==> config.mk <==
export PLATFORM = ihp-sg13g2
export DESIGN_NAME = eqv_sweep_ctrl_flat
export DESIGN_NICKNAME = d
export VERILOG_FILES = /design/src/rtl/eqv_sweep_ctrl_pkg.sv /design/src/rtl/eqv_sweep_ctrl_if.sv /design/src/rtl/eqv_settle_timer.sv /design/src/rtl/eqv_sweep_ctrl.sv /design/src/flat_wrapper.sv
export SDC_FILE = /design/constraint.sdc
export NUM_CORES = 1
export LEC_CHECK = 0
export ABC_AREA = 1
export BUFFER_PORTS_ARGS = -buffer_cell sg13g2_buf_2
export CAP_MARGIN = 5
export CORE_AREA = 22 22 85 88
export DETAILED_ROUTE_END_ITERATION = 16
export DIE_AREA = 0 0 107 110
export GPL_TIMING_DRIVEN = 0
export PLACE_DENSITY = 0.55
export SYNTH_ARGS = -nofsm -noshare
export SYNTH_HDL_FRONTEND = slang
export SYNTH_HIERARCHICAL = 1
export SYNTH_SLANG_ARGS = --single-unit
==> constraint.sdc <==
create_clock -name clk -period 2.6 [get_ports clk]
set_input_delay 0.78 -clock clk [delete_from_list [all_inputs] [get_ports clk]]
set_output_delay 0.78 -clock clk [all_outputs]
set_load 0.01 [all_outputs]
==> src/rtl/eqv_sweep_ctrl_pkg.sv <==
// Shared types and constants for the XOR-equivalence sweep controller.
// The state encoding is fixed so that external probes can decode it.
package eqv_pkg;
  typedef enum logic [1:0] {
    IDLE   = 2'd0,
    SETTLE = 2'd1,
    CHECK  = 2'd2,
    DONE   = 2'd3
  } state_t;

  localparam int VEC_W = 2;
  localparam logic [VEC_W-1:0] LAST_VEC = 2'b11;
endpackage

==> src/rtl/eqv_sweep_ctrl_if.sv <==
// Sweep bus: operand drive, network responses and sweep status/result.
// master is the controller side; slave is the environment/network side.
interface eqv_sweep_ctrl_if #(
  parameter int CNT_W = 3
);
  logic             start;
  logic             a;
  logic             b;
  logic             x;
  logic             y;
  logic             busy;
  logic             done;
  logic             pass;
  logic [CNT_W-1:0] mism_cnt;
  logic [1:0]       fail_vec;

  modport master (
    input  start, a, b,
    output x, y, busy, done, pass, mism_cnt, fail_vec
  );

  modport slave (
    output start, a, b,
    input  x, y, busy, done, pass, mism_cnt, fail_vec
  );
endinterface

==> src/rtl/eqv_settle_timer.sv <==
// Loadable down-counter; expired is high in the last of SETTLE_CYCLES enabled cycles.
// Latency: load -> expiry after SETTLE_CYCLES enabled cycles; no backpressure.
module eqv_settle_timer #(
  parameter int SETTLE_CYCLES = 2
) (
  input  logic clk,
  input  logic reset,
  input  logic load,
  input  logic en,
  output logic expired
);
  logic [3:0] cnt_q;

  always_ff @(posedge clk) begin
    if (reset) begin
      cnt_q <= 4'd0;
    end else if (load) begin
      cnt_q <= 4'(SETTLE_CYCLES - 1);
    end else if (en && cnt_q != 4'd0) begin
      cnt_q <= cnt_q - 4'd1;
    end
  end

  assign expired = en && (cnt_q == 4'd0);
endmodule

==> src/rtl/eqv_sweep_ctrl.sv <==
// Exhaustive 2-input sweep comparing a gate network against a reference; done 4*(SETTLE_CYCLES+1)
// cycles after start accept. Optional EQV_STOP_ON_FAIL_EN ends the sweep on the first mismatch.
module eqv_sweep_ctrl
  import eqv_pkg::*;
#(
  parameter int SETTLE_CYCLES = 2,
  parameter int CNT_W         = 3
) (
  input  logic              clk,
  input  logic              reset,
  eqv_sweep_ctrl_if.master  bus
);
  state_t            state_q, state_d;
  logic [VEC_W-1:0]  vec_q;
  logic [CNT_W-1:0]  cnt_q, cnt_inc;
  logic [1:0]        fv_q;
  logic              pass_q;
  logic              accept, mism, last, settle_exp, tmr_load;
  logic              busy, done;

  assign accept   = (state_q == IDLE) && bus.start;
  assign mism     = (bus.a != bus.b);
  assign last     = (vec_q == LAST_VEC);
  assign cnt_inc  = (&cnt_q) ? cnt_q : cnt_q + 1'b1;
  assign tmr_load = accept || (state_q == CHECK && state_d == SETTLE);

  eqv_settle_timer #(.SETTLE_CYCLES(SETTLE_CYCLES)) u_timer (
    .clk     (clk),
    .reset   (reset),
    .load    (tmr_load),
    .en      (state_q == SETTLE),
    .expired (settle_exp)
  );

  always_ff @(posedge clk) begin
    if (reset) state_q <= IDLE;
    else       state_q <= state_d;
  end

  always_comb begin
    state_d = state_q;
    case (state_q)
      IDLE:   if (bus.start) state_d = SETTLE;
      SETTLE: if (settle_exp) state_d = CHECK;
`ifdef EQV_STOP_ON_FAIL_EN
      CHECK:  state_d = (mism || last) ? DONE : SETTLE;
`else
      CHECK:  state_d = last ? DONE : SETTLE;
`endif
      DONE:   state_d = IDLE;
      default: state_d = IDLE;
    endcase
  end

  always_comb begin
    busy = 1'b0;
    done = 1'b0;
    case (state_q)
      SETTLE, CHECK: busy = 1'b1;
      DONE:          done = 1'b1;
      default: ;
    endcase
  end

  // Results are cleared only by an accepted start, so they persist through IDLE.
  always_ff @(posedge clk) begin
    if (reset) begin
      vec_q  <= '0;
      cnt_q  <= '0;
      fv_q   <= 2'b00;
      pass_q <= 1'b0;
    end else if (accept) begin
      vec_q  <= '0;
      cnt_q  <= '0;
      fv_q   <= 2'b00;
      pass_q <= 1'b0;
    end else if (state_q == CHECK) begin
      if (mism) begin
        cnt_q <= cnt_inc;
        if (cnt_q == '0) fv_q <= vec_q;
      end
      if (state_d == SETTLE) vec_q <= vec_q + 1'b1;
      if (state_d == DONE)   pass_q <= !mism && (cnt_q == '0);
    end
  end

  assign bus.x        = vec_q[1];
  assign bus.y        = vec_q[0];
  assign bus.busy     = busy;
  assign bus.done     = done;
  assign bus.pass     = pass_q;
  assign bus.mism_cnt = cnt_q;
  assign bus.fail_vec = fv_q;
endmodule

==> src/flat_wrapper.sv <==
// flat-port wrapper written by rule: the top's interface ports become plain ports
module eqv_sweep_ctrl_flat import eqv_pkg::*;
#(
  parameter int SETTLE_CYCLES = 2,
  parameter int CNT_W         = 3
)
  (clk, reset, bus_start, bus_a, bus_b, bus_x, bus_y, bus_busy, bus_done, bus_pass, bus_mism_cnt, bus_fail_vec);
  eqv_sweep_ctrl_if #(.CNT_W(CNT_W)) bus_i ();
  input  logic clk;
  input  logic reset;
  input wire logic [$bits(bus_i.start)-1:0] bus_start;
  input wire logic [$bits(bus_i.a)-1:0] bus_a;
  input wire logic [$bits(bus_i.b)-1:0] bus_b;
  output wire logic [$bits(bus_i.x)-1:0] bus_x;
  output wire logic [$bits(bus_i.y)-1:0] bus_y;
  output wire logic [$bits(bus_i.busy)-1:0] bus_busy;
  output wire logic [$bits(bus_i.done)-1:0] bus_done;
  output wire logic [$bits(bus_i.pass)-1:0] bus_pass;
  output wire logic [$bits(bus_i.mism_cnt)-1:0] bus_mism_cnt;
  output wire logic [$bits(bus_i.fail_vec)-1:0] bus_fail_vec;
  assign bus_i.start = bus_start;
  assign bus_i.a = bus_a;
  assign bus_i.b = bus_b;
  assign bus_x = bus_i.x;
  assign bus_y = bus_i.y;
  assign bus_busy = bus_i.busy;
  assign bus_done = bus_i.done;
  assign bus_pass = bus_i.pass;
  assign bus_mism_cnt = bus_i.mism_cnt;
  assign bus_fail_vec = bus_i.fail_vec;
  eqv_sweep_ctrl #(.SETTLE_CYCLES(SETTLE_CYCLES), .CNT_W(CNT_W)) u_core (.clk(clk), .reset(reset), .bus(bus_i));
endmodule
==> flow_summary.toml <==
[floorplan]
start_util = 0.3381
die_h_um = 110
dieArea_um2 = 11770
die_w_um = 107
core_region_area_um2 = 4041
nWellTaps = 0
io_pins = 15
fp-row-count = 17

[sta]
max_slew_margin = 0.9208
rsz0062_at_grt = "false"
worst_pin_slew_ns = 0.1985
min_period_ns = 1.593
fin_crit_sh = 0.6125
hold_viol = 0
fin_setup_tns_ns = 0
setup_viol = 0
finalMaxSlewViolations = 0
fmax_mhz = 627.9
fin_skew_ns = 0.008362
drv_fanout = 0

[final_layout]
fin_nets = 129
drive_gt1_frac = 0.2377
antenna_cells = 0
stdcell_area_um2 = 1608
layout_common_cells = "buf_2 (17), nand2_1 (15), dfrbpq_1 (14), tiehi (14)"
final_common_cell = "buf_2"
area_growth_pct = 17.66

[clock_tree]
clock_path_buffers = 2
path_clk_slew_ns = 0.08
htree_levels = 1
clk_latency_ns = 0.18
cts_sinks = 14
cts-resized-gates = 0
cts_tree = "built"
cts_hold_buf = 0
postCtsSetupBuffers = 0
cts_buffers = 3
root_buffer = "buf_2"

[setup_path]
cp.required_ns = 1.82
critPathKind = "register to output pin"
critical_path.max_stage_delay_ns = 0.23
cp-start-kind = "register"
critical_path_arrival_ns = 0.81
cp-end-kind = "output pin"
worst-path-max-fanout = 5
slowest_stage = "dfrbpq_1"
worstPathCellList = "inv_4, nor2_1, nand2b_1, buf_2"

[drt]
vias_per_cell = 4.713
drt_iter0_markers = 22
metal4WireLength_um = 16
postRouteAntennaNets = 0
wl_metal2_um = 1289
wl_um = 2129
dr.max_layer_used = "Metal4"
drtPass1Iterations = 4
drc_errors = 0
vias = 575
wl_metal3_um = 823
wl_per_cell_um = 17.45

[place]
placed_cell_area_um2 = 1580
dpl.hpwl_um = 1797
port_buffers = 14
routabilityCongestion = 0.4735

[run]
max-cap-violations = 0

[global_route]
overflow = 0
grt_max_degree = 8
antenna_found_initial = 0
grt_pass1_vias = 587
grt_usage = 0.02723
grt_pass1_wl_um = 3463

[logic_synthesis]
ys_seq_elements = 14
syn-cell-area_um2 = 1366
synth_cells = 93
synth_warnings = 5
synthDistinctLibCells = 18
postSynthAreaPerCell_um2 = 14.69
ys_seq_area_frac = 0.5020

[power]
power_density_nw_per_um2 = 245.1
ir_drop_mv = 1.992
p_leak_nw = 155.2

[status]
status = "finished, final reports clean"

[hold_path]
hold_class = "register to register"
==> area by class of cell <==
type | instances | area, um^2
Fill cell | 273 | 2433
Sequential cell | 14 | 685.8
Multi-Input combinational cell | 65 | 593.3
Timing Repair Buffer | 14 | 127.0
Tie cell | 14 | 101.6
Inverter | 12 | 72.58
Clock buffer | 3 | 27.22
==> critical path: cells and delay by family, from the launching register on <==
family / cells / cell delay [ns]
simple gates: 2 / 0.29
flops: 1 / 0.23
buf+inv: 2 / 0.13
==> power breakdown <==
| part | total, mW | internal (mW) | switching [mW] |
|---|---|---|---|
| clock | 0.0642 | 0.0233 | 0.0409 |
| sequential | 0.297 | 0.294 | 0.00310 |
| combinational | 0.0329 | 0.0124 | 0.0205 |
==> layer usage <==
layer   vias up  global-route usage
Metal1      347                   -
Metal2      223             0.07312
Metal3        5             0.03949
Metal4        0                   0
Metal5        -                   0
==> kinds of logic (layout without fill, tap and decap cells) <==
kind of cell | count (synthesis) | after routing | share of synthesized area
other cells | 2 | 14 | 0.01062
xor+xnor | 4 | 4 | 0.04250
compound gates | 13 | 13 | 0.08632
simple gates | 48 | 48 | 0.3054
flops | 14 | 14 | 0.5020
buf+inv | 12 | 29 | 0.05312
==> flip-flops by register name, indices dropped and copies added, names as in the netlist <==
name and cells:
u_core/u_timer/cnt_q 4, u_core/state_q 2, u_core/bus.pass 1, u_core/vec_q 2, u_core/bus.fail_vec 2, u_core/bus.mism_cnt 3
==> synthesized netlist by cell type <==
| master | count | share of area |
|---|---|---|
| a21oi_1 | 11 | 0.073 |
| and2_1 | 1 | 0.0066 |
| dfrbpq_1 | 14 | 0.50 |
| inv_1 | 10 | 0.040 |
| inv_2 | 1 | 0.0053 |
| inv_4 | 1 | 0.0080 |
| nand2_1 | 15 | 0.080 |
| nand2_2 | 2 | 0.016 |
| nand2b_1 | 2 | 0.013 |
| nand3_1 | 7 | 0.046 |
| nor2_1 | 11 | 0.058 |
| nor2_2 | 6 | 0.048 |
| nor2b_1 | 2 | 0.013 |
| nor3_2 | 2 | 0.024 |
| o21ai_1 | 2 | 0.013 |
| tiehi | 2 | 0.011 |
| xnor2_1 | 2 | 0.021 |
| xor2_1 | 2 | 0.021 |
==> through the flow <==
stage               total power, mW  hold WS, ns  setup WS (ns)  utilization  instances
global placement             0.3362       0.2814          1.173       0.3911        119
global route                 0.4087       0.3281         0.9114       0.3978        122
floorplan                    0.3267       0.2908          1.326            -        105
CTS                          0.3975       0.3095         0.9890       0.3978        122
finish                       0.3941       0.3007          1.007       0.3978        122
detailed placement           0.3363       0.2884          1.175       0.3911        119
==> worst paths after layout <==
| kind | start | end | slack (ns) | depth (start not counted) |
|---|---|---|---|---|
| worst max-delay path | u_core/state_q[0] | bus_busy | 1.01 | 4 |
| worst min register to register | u_core/bus.fail_vec[1] | u_core/bus.fail_vec[1] | 0.30 | 2 |
| worst min-delay path | u_core/bus.fail_vec[1] | u_core/bus.fail_vec[1] | 0.30 | 2 |
| worst max register to register | u_core/vec_q[0] | u_core/u_timer/cnt_q[3] | 1.59 | 6 |
Power figures use the tool's default switching activity.
